<file path="config.mk">
export PLATFORM = ihp-sg13g2
export DESIGN_NAME = column_frame_sequencer
export DESIGN_NICKNAME = d
export VERILOG_FILES = /design/src/rtl/column_frame_sequencer.sv
export SDC_FILE = /design/constraint.sdc
export NUM_CORES = 1
export LEC_CHECK = 0
export BUFFER_PORTS_ARGS = -buffer_cell sg13g2_buf_2
export CORE_MARGIN = 20
export CORE_UTILIZATION = 45
export DETAILED_ROUTE_END_ITERATION = 7
export PLACE_DENSITY_LB_ADDON = 0.1
export SETUP_SLACK_MARGIN = 0.15
export SLEW_MARGIN = 0
export SYNTH_ARGS = -nofsm -noshare
export SYNTH_HDL_FRONTEND = slang
export SYNTH_SLANG_ARGS = --single-unit
</file>
<file path="constraint.sdc">
create_clock -name clock -period 4.1 [get_ports clock]
set_input_delay 1.23 -clock clock [delete_from_list [all_inputs] [get_ports clock]]
set_output_delay 1.23 -clock clock [all_outputs]
set_load 0.03 [all_outputs]
</file>
<file path="src/rtl/column_frame_sequencer.sv">
// column_frame_sequencer
//   Frame-level controller for the column rectangle drawer. Walks the screen
//   one column at a time, asks the ray unit for a wall height, then issues up
//   to three vertical rectangle draws (ceiling, wall, floor) to the drawer.
//
// Ports
//   clock, resetn          system clock, asynchronous active-low reset
//   frame_start            pulse: begin a frame (ignored unless idle)
//   busy, frame_done       frame in progress / one-cycle completion pulse
//   col_req, col_index     height request to the ray unit and its column
//   height_valid,          ray unit response strobe with height and
//   height_in,             wall colour for col_index
//   wall_color_in
//   start_plot, end_plot   drawer handshake (pulse out, completion pulse in)
//   X_pos, Y_pos,          segment geometry and colour, stable from
//   rect_size, color       start_plot until end_plot
module column_frame_sequencer #(
  parameter int         NUM_COLS    = 160,
  parameter int         SCREEN_H    = 120,
  parameter logic [2:0] CEIL_COLOR  = 3'b001,
  parameter logic [2:0] FLOOR_COLOR = 3'b010
) (
  input  logic       clock,
  input  logic       resetn,
  input  logic       frame_start,
  output logic       busy,
  output logic       frame_done,
  output logic       col_req,
  output logic [7:0] col_index,
  input  logic       height_valid,
  input  logic [6:0] height_in,
  input  logic [2:0] wall_color_in,
  output logic       start_plot,
  input  logic       end_plot,
  output logic [7:0] X_pos,
  output logic [6:0] Y_pos,
  output logic [6:0] rect_size,
  output logic [2:0] color
);

  localparam logic [6:0] SH       = 7'(SCREEN_H);
  localparam logic [7:0] LAST_COL = 8'(NUM_COLS - 1);

  typedef enum logic [3:0] {
    S_IDLE, S_REQ, S_CEIL_GO, S_CEIL_WAIT, S_WALL_GO, S_WALL_WAIT,
    S_FLOOR_GO, S_FLOOR_WAIT, S_GAP, S_NEXT, S_DONE
  } state_t;

  state_t     state_q;
  logic       busy_q, frame_done_q, col_req_q, start_plot_q;
  logic [7:0] col_q;
  logic [6:0] y_q, size_q, h_q, top_q;
  logic [2:0] color_q, wall_color_q;
  logic [2:0] pend_q;   // {floor, wall, ceiling} segments still to draw

  logic [6:0] h_d, top_d, top_s, h_s, floor_y_s, floor_sz_s;
  logic [2:0] wcol_s, pend_d, mask;
  logic       use_new, go_any;
  state_t     go_state;
  logic [6:0] go_y, go_sz;
  logic [2:0] go_color, go_bit;

  // Segment selection is shared by the handshake cycle (geometry taken
  // straight from the incoming height) and GAP (geometry from registers),
  // so the first GO can follow the handshake with no extra cycle.
  always_comb begin
    h_d        = (height_in > SH) ? SH : height_in;
    top_d      = (SH - h_d) >> 1;
    use_new    = (state_q == S_REQ);
    top_s      = use_new ? top_d : top_q;
    h_s        = use_new ? h_d : h_q;
    wcol_s     = use_new ? wall_color_in : wall_color_q;
    floor_y_s  = top_s + h_s;
    floor_sz_s = SH - floor_y_s;   // odd remainder lands here
    pend_d     = {(SH - top_d - h_d) != '0, h_d != '0, top_d != '0};
    mask       = use_new ? pend_d : pend_q;
    go_any     = 1'b1;
    go_state   = S_CEIL_GO;
    go_y       = '0;
    go_sz      = top_s;
    go_color   = CEIL_COLOR;
    go_bit     = 3'b001;
    if (mask[0]) begin
      go_state = S_CEIL_GO;
    end else if (mask[1]) begin
      go_state = S_WALL_GO;
      go_y     = top_s;
      go_sz    = h_s;
      go_color = wcol_s;
      go_bit   = 3'b010;
    end else if (mask[2]) begin
      go_state = S_FLOOR_GO;
      go_y     = floor_y_s;
      go_sz    = floor_sz_s;
      go_color = FLOOR_COLOR;
      go_bit   = 3'b100;
    end else begin
      go_any   = 1'b0;
    end
  end

  always_ff @(posedge clock or negedge resetn) begin
    if (!resetn) begin
      state_q      <= S_IDLE;
      busy_q       <= 1'b0;
      frame_done_q <= 1'b0;
      col_req_q    <= 1'b0;
      start_plot_q <= 1'b0;
      col_q        <= '0;
      y_q          <= '0;
      size_q       <= '0;
      color_q      <= '0;
      h_q          <= '0;
      top_q        <= '0;
      wall_color_q <= '0;
      pend_q       <= '0;
    end else begin
      start_plot_q <= 1'b0;
      frame_done_q <= 1'b0;
      case (state_q)
        S_IDLE: if (frame_start) begin
          col_q     <= '0;
          busy_q    <= 1'b1;
          col_req_q <= 1'b1;
          state_q   <= S_REQ;
        end
        S_REQ, S_GAP: begin
          if (state_q == S_REQ) begin
            if (col_req_q && height_valid) begin
              col_req_q    <= 1'b0;
              h_q          <= h_d;
              top_q        <= top_d;
              wall_color_q <= wall_color_in;
            end
          end
          if (state_q == S_GAP || (col_req_q && height_valid)) begin
            if (go_any) begin
              state_q      <= go_state;
              start_plot_q <= 1'b1;
              y_q          <= go_y;
              size_q       <= go_sz;
              color_q      <= go_color;
              pend_q       <= mask & ~go_bit;
            end else begin
              state_q <= S_NEXT;
            end
          end
        end
        S_CEIL_GO:    state_q <= S_CEIL_WAIT;
        S_WALL_GO:    state_q <= S_WALL_WAIT;
        S_FLOOR_GO:   state_q <= S_FLOOR_WAIT;
        S_CEIL_WAIT, S_WALL_WAIT, S_FLOOR_WAIT:
          if (end_plot) state_q <= S_GAP;
        S_NEXT: begin
          if (col_q == LAST_COL) begin
            busy_q       <= 1'b0;
            frame_done_q <= 1'b1;
            state_q      <= S_DONE;
          end else begin
            col_q     <= col_q + 8'd1;
            col_req_q <= 1'b1;
            state_q   <= S_REQ;
          end
        end
        S_DONE:  state_q <= S_IDLE;
        default: state_q <= S_IDLE;
      endcase
    end
  end

  assign busy       = busy_q;
  assign frame_done = frame_done_q;
  assign col_req    = col_req_q;
  assign col_index  = col_q;
  assign start_plot = start_plot_q;
  assign X_pos      = col_q;
  assign Y_pos      = y_q;
  assign rect_size  = size_q;
  assign color      = color_q;

endmodule
</file>
# After elaboration in Yosys (flattened, before gate mapping)
# Index checks and enable logic that the tools add are counted.
classes:
  add_sub_neg: 6
  n_mux: 44
  n_eq_ne: 17
  bitwise: 2
  reduce_logical: 16
  magnitude_cmp: 1
op_table:
  columns: ["op", "n"]
  rows:
  - ["two-way mux 7 bit", 8]
  - ["two-way mux 3 bit", 10]
  - ["case mux 4 bit (7 select lines)", 1]
  - ["nonzero test 7 bit", 3]
  - ["two-way mux 4 bit", 5]
  - ["equality test 4 x 3 -> 1 bit, second input constant", 4]
  - ["two-way mux 8 bit", 2]
  - ["case mux 8 bit (2 select lines)", 1]
  - ["AND reduction 3 bit", 5]
  - ["!= test 2 bit, second input constant", 7]
  - ["subtractor 7 bit, first input constant", 2]
  - ["two-way mux 1 bit", 13]
  - ["adder 8 x 1 -> 8 bit, second input constant", 1]
  - ["equality test 4 x 2 -> 1 bit, second input constant", 2]
  - ["equality test 4 bit, second input constant", 2]
  - ["equality test 8 bit, second input constant", 1]
  - ["adder 6 x 7 -> 7 bit", 1]
  - ["greater-than comparator 7 bit, second input constant", 1]
  - ["subtractor 7 x 6 -> 7 bit, first input constant", 1]
  - ["subtractor 7 bit", 1]
  - ["two-way mux 6 bit", 1]
  - ["AND reduction 5 bit", 1]
  - ["equality test 4 x 1 -> 1 bit, second input constant", 1]
  - ["zero test 4 bit", 1]
  - ["other kinds (11)", 11]
word_totals:
  in_bits: 15
  elab_cells: 99
  register_bits: 52
  out_inout_bits: 37

# Logic depth before layout (Yosys ltp)
# Gate-level depths: netlist of the first run.
depth:
  depth_word: 13
  ltp_mapped: 12
  mapped_depth_nobuf: 9

# Worst setup path after synthesis of the first run
# Ideal clock, no wire load.
synth_timing:
  kind: "input -> register"
  from: "input height_in[2]"
  to: "register size_q[6], in the netlist rect_size[6]"
  arrival_ns: 2.591
  t_required_ns: 3.978
  setup_time_ns: 0.122
  n_path_buf: 1
  path_stages: 10
  setup_slack_ns: 1.387
  path_cell_list: "or3_1 > and3_1 > buf_4 > a21oi_2 > a21oi_2 > a221oi_1 > xor2_1 > nand3_1 > or4_1 > nand4_1"
synth_via:
  elab_chain_len: 11
  word_cells_on_any_way: 20
  classes_between: "5 x add/sub; 1 x order compare; 10 x mux; 4 x reduce/logical"
synth_rtl:
  columns: ["item", "line_no", "rtl"]
  rows:
  - ["start, declared", "31", "input logic [6:0] height_in,"]
  - ["greater-than comparator 7 bit", "67", "h_d = (height_in > SH) ? SH : height_in;"]
  - ["two-way mux 7 bit (*)", "67", null]
  - ["subtractor 7 bit", "68", "top_d = (SH - h_d) >> 1;"]
  - ["subtractor 7 x 6 -> 7 bit", "75", "pend_d = {(SH - top_d - h_d) != '0, h_d != '0, top_d != '0};"]
  - ["subtractor 7 bit", "75", null]
  - ["nonzero test 7 bit", "75", null]
  - ["two-way mux 3 bit", "76", "mask = use_new ? pend_d : pend_q;"]
  - ["two-way mux 1 bit", "91", "end else if (mask[2]) begin"]
  - ["two-way mux 1 bit", "85", "end else if (mask[1]) begin"]
  - ["two-way mux 1 bit", "83", "if (mask[0]) begin"]
  - ["AND reduction 3 bit (no line)", null, null]
  - ["end signal, assigned", "141", "size_q <= go_sz;"]
  - ["end, declared", "52", "logic [6:0] y_q, size_q, h_q, top_q;"]
# Every way passes the cells marked *; elsewhere a longest branch is shown, timed or not.
# A chain may end at the register's enable or synchronous reset.

# Worst setup path in the final report of the first run
layout_timing:
  from: "input height_in[4]"
  to: "register size_q[6], in the netlist rect_size[6]"
# The elaborated chain is that of the path after synthesis.

==> results of run 1 <==
[critical path, cell delays in order]
cell and delay (ns):
buf_2 0.10, nand4_1 0.31, nand3_1 0.15, a22oi_1 0.14, or2_1 0.15, a221oi_1 0.27, xor2_1 0.23, nand3_1 0.20
or4_1 0.20, nand4_1 0.04
[registers in the layout (all words and copies together), names as in the netlist]
name          flops
pend_q            2
col_req           1
frame_done        1
rect_size         7
X_pos             8
top_q             6
Y_pos             7
color             3
start_plot        1
busy              1
state_q           4
wall_color_q      3
h_q               7
[kinds of logic after synthesis]
logic type	after synthesis	synth area share
mux	20	0.0619
xor+xnor	15	0.0371
buf+inv	49	0.0638
flops	51	0.426
compound gates	114	0.196
simple gates	146	0.215
[stage by stage]
stage / std cells / util
after floorplan: 395 / -
after global placement: 446 / 0.503
after detailed placement: 446 / 0.503
after CTS: 460 / 0.515
after global routing: 460 / 0.515
final: 460 / 0.515
[routing by layer]
layer / global-route usage / wire length (µm) / share of wire
Metal5: 0 / 0 / 0
Metal4: 0 / 92 / 0.0079
Metal3: 0.124 / 5790 / 0.50
Metal2: 0.156 / 5700 / 0.49
[layout make-up]
| class | instances | area [µm²] | share of cell area |
|---|---|---|---|
| sequential | 51 | 2500 | 0.389 |
| clock inverter | 5 | 27.2 | 0.00423 |
| clock buffer | 9 | 131 | 0.0203 |
| timing repair buffer | 80 | 673 | 0.105 |
| multi-input combinational | 295 | 2990 | 0.465 |
| inverter | 20 | 109 | 0.0169 |
[cells in the mapped netlist, drive strengths merged]
library cell,number,area (µm²)
nand2,41,301
o21ai,54,490
or3,2,25.4
or2,6,54.4
nor2b,8,76.2
a21o,12,152
buf,29,265
mux2,20,363
and3,4,50.8
a22oi,15,163
dfrbpq,51,2500
xor2,8,116
nor2,31,225
nand4,2,21.8
a221oi,6,87.1
and4,2,29.0
a21oi,27,256
nand2b,6,54.4
inv,20,109
nand3,19,172
nand3b,1,12.7
or4,2,29.0
and2,8,72.6
nor4,5,54.4
nor3,9,81.6
xnor2,7,102
[placed cells by master, fill, tap and decap left out, drive strengths merged]
master	instances
a21o	12
a21oi	27
a221oi	6
a22oi	15
and2	8
and3	4
and4	2
buf	89
dfrbpq	51
inv	25
mux2	20
nand2	41
nand2b	6
nand3	19
nand3b	1
nand4	2
nor2	31
nor2b	8
nor3	9
nor4	5
o21ai	54
or2	6
or3	2
or4	2
xnor2	7
xor2	8
[power by group]
group	internal, W	total [W]	switching [W]
registers	0.000936	0.00103	0.0000905
logic	0.000467	0.00118	0.000712
clock network	0.0000847	0.000198	0.000113
total	0.00149	0.00240	0.000915
[worst min-delay path by stage]
stage	start	endpoint	slack, ns
finish	Y_pos[1]	Y_pos[1]	0.28
global placement	Y_pos[2]	Y_pos[2]	0.27
floorplan	h_q[1]	h_q[1]	0.27
global route	Y_pos[1]	Y_pos[1]	0.30
detailed placement	Y_pos[1]	Y_pos[1]	0.27
CTS	Y_pos[1]	Y_pos[1]	0.29
==> flow_summary.yaml, run 1 <==
placement:
  post-place-ws_ns: 0.988
  place_congestion: 0.495
  hpwl_mm: 9.31
  port_buffers: 51
  place_area_um2: 6270
power_and_ir_drop:
  cellLeakagePower_nw: 401
  p_per_area_nw_per_um2: 374
  vdd_drop_max_mv: 5.11
  finalPower_w: 0.00240
cells_and_area:
  drive_gt1_frac: 0.139
  nNetsFinal: 472
  area_growth_pct: 9.66
  n_antenna_cell: 0
  final_cell_area_um2: 6430
  fillers: 768
floorplanning:
  die_x_um: 154
  io_pins: 52
  initial_utilization: 0.470
  rows: 29
  die_area_um2: 23800
  die_h_um: 154
  core_um2: 12500
  taps: 0
timing:
  drv_slew: 0
  hold-worst-slack_ns: 0.283
  tightestPinTransition_ns: 0.382
  setup_viol_count_final: 0
  finClkSkew_ns: 0.0101
  fmax_mhz: 344
  fin_crit_sh: 0.709
  rsz0062_at_grt: "no"
  slew_headroom: 0.848
  hold_viol_final: 0
  tns_ns: 0
  period_needed_ns: 2.91
  drv_fanout: 0
  setup_ws_ns: 1.19
synthesis:
  synthCells: 395
  yosys_warnings: 1
  ys_seq_elements: 51
  yosysSeqAreaShare: 0.426
  syn_avg_cell_area_um2: 14.8
  synth_cell_types: 32
  mappedNetlistNets: 410
  syn_area_um2: 5860
clocking:
  clock_latency_ns: 0.24
  path_clk_slew_ns: 0.05
  cts.path.max_buffers: 2
  hold_buffers: 0
  cts_root_buf: "buf_4"
  cts_resized: 0
  htreeDepth: 3
  cts_tree: "built"
  cts_buffers: 9
  cts_sinks: 51
  postCtsSetupBuffers: 0
grt:
  grt_first_pass_wirelength_mm: 18.8
  gr-total-overflow: 0
  grt_max_degree: 9
  antenna_found_initial: 0
  grt.total_usage: 0.0693
  grt_pass1_vias: 3064
detailed_routing:
  vias: 2879
  route.detailed.vias_per_inst: 6.26
  first_pass_iters: 4
  drt_iter0_drc: 151
  ant_nets: 0
  drt_wl_total_mm: 11.6
  drc_errors: 0
  avgRoutedWirePerCell_um: 25.2
worst_setup_path:
  worstPathArrival_ns: 3.02
  end_kind: "register"
  rr_worst_depth: 10
  crit_fanout: 8
  required_ns: 4.21
  worstReg2RegEnd: "rect_size[6]"
  critical_path.endpoint: "rect_size[6]"
  startpoint: "height_in[4]"
  cp-start-kind: "input port"
  rrSetupSlack_ns: 1.84
  r2r_start: "state_q[0]"
  path_class: "in2reg"
worst_hold_path:
  hold_depth: 2
  hold_path.class: "reg2reg"
run_status:
  outcome: "finished clean"
flow_run:
  maxCapViolations: 0
Power figures use the tool's default switching activity.
==> inputs of run 2 (changes only) <==
- ABC_AREA: not set -> 1
- clock period: 4.1 -> 2.6 ns (I/O delays scaled with it)
==> flow_summary.yaml, run 2 <==
worst_setup_path:
  rrSetupSlack_ns: 0.55
  rr_worst_depth: 20
  path_class: "in2reg"
  required_ns: 2.71
  worstReg2RegEnd: "rect_size[6]"
  cp-start-kind: "input port"
  r2r_start: "state_q[0]"
  worstPathArrival_ns: 2.36
  crit_fanout: 6
  end_kind: "register"
worst_hold_path:
  hold_path.class: "reg2reg"
  hold_depth: 2
  hold_start: "Y_pos[5]"
  min_to: "Y_pos[5]"
clocking:
  cts_resized: 0
  clock_latency_ns: 0.24
  path_clk_slew_ns: 0.04
  cts.path.max_buffers: 2
  postCtsSetupBuffers: 0
  cts_root_buf: "buf_4"
  hold_buffers: 0
  cts_tree: "built"
  cts_sinks: 51
  htreeDepth: 3
  cts_buffers: 9
cells_and_area:
  drive_gt1_frac: 0.162
  area_growth_pct: 12.6
  post-route-util: 0.526
  largest_reg_flops: 8
  final_cell_mix: "73 x inv_1, 72 x nand2_1, 53 x buf_2"
  n_antenna_cell: 0
  final_common_cell: "inv_1"
  nNetsFinal: 488
timing:
  tightestPinTransition_ns: 0.353
  slew_headroom: 0.859
  drv_fanout: 0
  fmax_mhz: 445
  finClkSkew_ns: 0.0117
  fin_crit_sh: 0.865
  setup_viol_count_final: 0
  rsz0062_at_grt: "no"
  setup_ws_ns: 0.351
  period_needed_ns: 2.25
  hold_viol_final: 0
  drv_slew: 0
  tns_ns: 0
floorplanning:
  initial_utilization: 0.467
  io_pins: 52
  rows: 28
  die_h_um: 149
  die_area_um2: 22300
  die_x_um: 149
  taps: 0
  core_um2: 11500
detailed_routing:
  avgRoutedWirePerCell_um: 21.0
  dr_wl_metal3_mm: 4.36
  drt_wl_total_mm: 10.0
  route.detailed.vias_per_inst: 5.69
  drt_iter0_drc: 145
  wl_metal4_um: 313
  vias: 2708
  first_pass_iters: 4
  wirelength_metal2_mm: 5.32
  drc_errors: 0
  ant_nets: 0
synthesis:
  syn_area_um2: 5390
  synth_top_cells_by_count: "72 x nand2_1, 68 x inv_1, 51 x dfrbpq_1"
  syn_avg_cell_area_um2: 13.4
  synthCells: 402
  yosys.area.top_type_share: 0.464
  synthTopCellsByArea: "dfrbpq_1 46%, nand2_1 9.7%, inv_1 6.9%"
  yosysTopAreaCell: "dfrbpq_1"
  synth_cell_types: 25
  yosysSeqAreaShare: 0.464
  mappedNetlistNets: 417
  synth.most_common_cell: "nand2_1"
  ys_dominant_reg_cell: "dfrbpq_1"
  yosys_warnings: 1
  ys_seq_elements: 51
grt:
  antenna_found_initial: 0
  gr-total-overflow: 0
  grt_pass1_vias: 2797
  grt.total_usage: 0.0642
  grt_first_pass_wirelength_mm: 16.3
  grt_max_degree: 9
power_and_ir_drop:
  vdd_drop_max_mv: 9.16
  cellLeakagePower_nw: 360
  p_per_area_nw_per_um2: 645
flow_run:
  maxCapViolations: 0
run_status:
  outcome: "finished clean"
placement:
  hpwl_mm: 7.93
  port_buffers: 51
  place_congestion: 0.495
  post-place-ws_ns: 0.146
[run 2: cell types whose count changed after synthesis, sizes merged, moves of 6 or more]
cell | previous run | this run
and2 | 8 | 2
inv | 20 | 71
o21ai | 54 | 35
mux2 | 20 | 1
a21o | 12 | 1
buf | 29 | 18
nor2 | 31 | 43
nand2 | 41 | 78
[run 2: logic make-up after synthesis]
logic type	after synthesis	share of synthesized area
AO/OA/AOI/OAI	87	0.158
buffers and inverters	89	0.101
XOR/XNOR	13	0.0350
AND/OR/NAND/NOR	161	0.239
multiplexers	1	0.00337
flip-flops	51	0.464
[run 2: layout make-up]
type,instances,area (µm²)
timing repair buffer,78,670
fill,698,5460
clock buffer,9,131
clock inverter,5,27.2
inverter,71,396
sequential,51,2500
multi-input combinational,262,2350
[run 2: report_power, final]
part | switching [W] | internal (W) | total (W)
logic | 0.00131 | 0.000719 | 0.00203
registers | 0.0000885 | 0.00148 | 0.00157
clock network | 0.000175 | 0.000134 | 0.000309
[run 2: how the worst max path moves through the flow]
stage	start	endpoint	slack [ns]	cells after the start
after floorplan	height_in[5]	rect_size[6]	0.38	18
after global placement	height_in[5]	rect_size[6]	0.18	18
after detailed placement	height_in[5]	rect_size[6]	0.15	19
after CTS	height_in[5]	rect_size[6]	0.39	19
after global routing	height_in[5]	rect_size[6]	0.19	20
final	height_in[5]	rect_size[6]	0.35	19
[run 2: stage by stage]
step	instances	hold WS [ns]	instance area, µm²	total power, W
6_report	476	0.289	6070	0.00391
5_1_grt	476	0.312	6070	0.00422
4_1_cts	476	0.295	6070	0.00394
3_5_place_dp	462	0.281	5910	0.00362
3_3_place_gp	462	0.279	5910	0.00360
2_1_floorplan	402	0.268	5390	0.00314
[run 2: worst max-delay path, cell delays in order]
cell	delay, ns
buf_2	0.07
nand2_1	0.06
nor2_2	0.07
nor2_1	0.14
nand2_2	0.06
o21ai_1	0.11
nand2_2	0.11
o21ai_1	0.16
nand2_1	0.09
nand2_2	0.05
xor2_1	0.14
inv_1	0.06
nor2_2	0.07
inv_2	0.04
nor2_2	0.09
nand2_2	0.08
nand2_1	0.05
nand3_1	0.08
a21oi_1	0.07
[run 2: routing by layer]
| layer | vias to the layer above | share of wire | track usage |
|---|---|---|---|
| Metal5 | - | 0 | 0 |
| Metal4 | 0 | 0.031 | 0 |
| Metal3 | 47 | 0.44 | 0.0999 |
| Metal1 | 1472 | - | - |
| Metal2 | 1189 | 0.53 | 0.164 |
==> inputs of run 3 (changes only) <==
- CELL_PAD_IN_SITES_DETAIL_PLACEMENT: not set -> 1
- CELL_PAD_IN_SITES_GLOBAL_PLACEMENT: not set -> 1
- CORE_UTILIZATION: 45 -> 39
- RECOVER_POWER: not set -> 25
==> flow_summary.yaml, run 3 (synthesized netlist as in run 2, its figures left out) <==
worst_setup_path:
  crit_fanout: 7
  path_common_cell: "nand2_1"
  worstPathArrival_ns: 2.38
  cp-start-kind: "input port"
  required_ns: 2.71
  end_kind: "register"
  worstPathCellList: "buf_2 > nand2_1 > nor2_2 > nor2_1 > nand2_2 > nand2_1 > nor3_1 > nand3_1 > nand2_1 > inv_1 > nor2_1 > buf_1 > a22oi_1 > o21ai_1"
  slowest_delay_ns: 0.27
  slowest_stage: "nor2_1"
  worstPathBufferInverterCount: 3
  cpLargestDelayFamily: "simple AND/OR/NAND/NOR gates"
  path_class: "in2reg"
cells_and_area:
  final_common_cell: "inv_1"
  largest_reg_flops: 8
  n_antenna_cell: 0
  area_growth_pct: 13.1
  drive_gt1_frac: 0.168
  post-route-util: 0.459
  nNetsFinal: 487
  final_cell_area_um2: 6090
  final_cell_mix: "73 x inv_1, 71 x nand2_1, 52 x buf_2"
floorplanning:
  rows: 30
  taps: 0
  io_pins: 52
  die_area_um2: 24800
  core_um2: 13300
  die_x_um: 158
  initial_utilization: 0.406
  die_h_um: 158
timing:
  tns_ns: 0
  finClkSkew_ns: 0.00761
  rsz0062_at_grt: "no"
  tightestPinTransition_ns: 0.330
  slew_headroom: 0.869
  drv_slew: 0
  fmax_mhz: 441
  setup_viol_count_final: 0
  drv_fanout: 0
  period_needed_ns: 2.27
  fin_crit_sh: 0.873
  hold_viol_final: 0
clocking:
  cts_tree: "built"
  path_clk_slew_ns: 0.05
  hold_buffers: 0
  cts.path.max_buffers: 2
  htreeDepth: 3
  cts_buffers: 9
  clock_latency_ns: 0.24
  cts_sinks: 51
  cts_root_buf: "buf_4"
placement:
  port_buffers: 51
  place_congestion: 0.493
  hpwl_mm: 8.90
  place_area_um2: 5920
detailed_routing:
  drt_wl_total_mm: 10.9
  drc_errors: 0
  drt_iter0_drc: 117
  ant_nets: 0
  first_pass_iters: 4
  route.detailed.vias_per_inst: 5.75
  vias: 2731
  avgRoutedWirePerCell_um: 23.0
power_and_ir_drop:
  seqPwrFrac: 0.395
  p_int_w: 0.00237
  power_switching_w: 0.00160
  vdd_drop_max_mv: 7.03
  cellLeakagePower_nw: 428
  swShare: 0.403
  clockPowerShare: 0.080
  p_per_area_nw_per_um2: 652
  finalPower_w: 0.00397
  comb_power_share: 0.525
flow_run:
  maxCapViolations: 0
grt:
  antenna_found_initial: 0
  grt.total_usage: 0.0623
  grt_pass1_vias: 2880
  gr-total-overflow: 0
  grt_max_degree: 9
  grt_first_pass_wirelength_mm: 17.5
worst_hold_path:
  hold_path.class: "reg2reg"
run_status:
  outcome: "finished clean"
==> run 3: changes by cell type in the layout (fill, tap and decap cells not counted) <==
cell	before	now
nor2_1	38	37
nor2_2	5	6
nor2b_1	4	3
buf_8	0	2
buf_4	10	9
nand2_1	72	71
nand2_2	6	7
buf_1	24	23
nor2b_2	0	1
buf_2	53	52
==> run 3: metrics by stage <==
stage                     setup slack [ns]  hold WS (ns)  instances
after detailed placement           0.00761         0.280        460
after floorplan                      0.383         0.268        402
final                                0.331         0.289        475
after global placement               0.113         0.276        460
after CTS                            0.263         0.295        474
after global routing                 0.148         0.313        475
==> run 3: path summary, 6_finish.rpt <==
kind / slack [ns] / depth (start not counted) / from / end
worst max-delay path: 0.33 / 14 / height_in[5] / Y_pos[5]
worst min-delay path: 0.29 / 2 / Y_pos[3] / Y_pos[3]
worst max register to register: 0.52 / 19 / state_q[0] / rect_size[5]
worst min register to register: 0.29 / 2 / Y_pos[3] / Y_pos[3]
max in group asynchronous: 1.12 / 4 / resetn / rect_size[2]
min in group asynchronous: 0.79 / 1 / resetn / X_pos[2]
==> run 3: cell type report <==
class	count	area [µm²]
clock inverter	5	27.2
clock buffer	9	131
timing repair buffer	77	686
inverter	71	396
fill	988	7190
sequential	51	2500
multi-input combinational	262	2360
==> run 3: per-layer routing <==
metal / up-vias / part of all wire / track usage / wire (µm)
Metal1: 1467 / - / - / -
Metal2: 1233 / 0.55 / 0.161 / 5960
Metal3: 29 / 0.44 / 0.0962 / 4800
Metal4: 2 / 0.015 / 0 / 168
Metal5: - / 0.00018 / 0 / 2
==> run 3: power by group through the flow <==
stage / Clock [W] / Sequential (W) / Combinational [W]
after floorplan: 0 / 0.00170 / 0.00144
after global placement: 0 / 0.00158 / 0.00206
after detailed placement: 0 / 0.00159 / 0.00210
after CTS: 0.000335 / 0.00157 / 0.00210
after global routing: 0.000364 / 0.00159 / 0.00236
final: 0.000316 / 0.00157 / 0.00209
==> run 3: worst reg2reg max path: stages (launching register included) <==
cell      delay (ns)
dfrbpq_1        0.22
inv_2           0.05
nor2_2          0.08
nand2_2         0.11
inv_4           0.05
buf_1           0.16
nand2_1         0.09
o21ai_1         0.10
nand2_2         0.10
o21ai_1         0.16
nand2_1         0.09
nand2_2         0.05
xor2_1          0.14
inv_1           0.06
nor2_2          0.07
inv_2           0.04
nor2_2          0.10
xnor2_1         0.12
nand2_1         0.07
a22oi_1         0.08
==> run 3: timing repair <==
action,CTS,global route
setup buffers,0,1
gates resized for setup,0,3
endpoints found under the setup margin,0,3
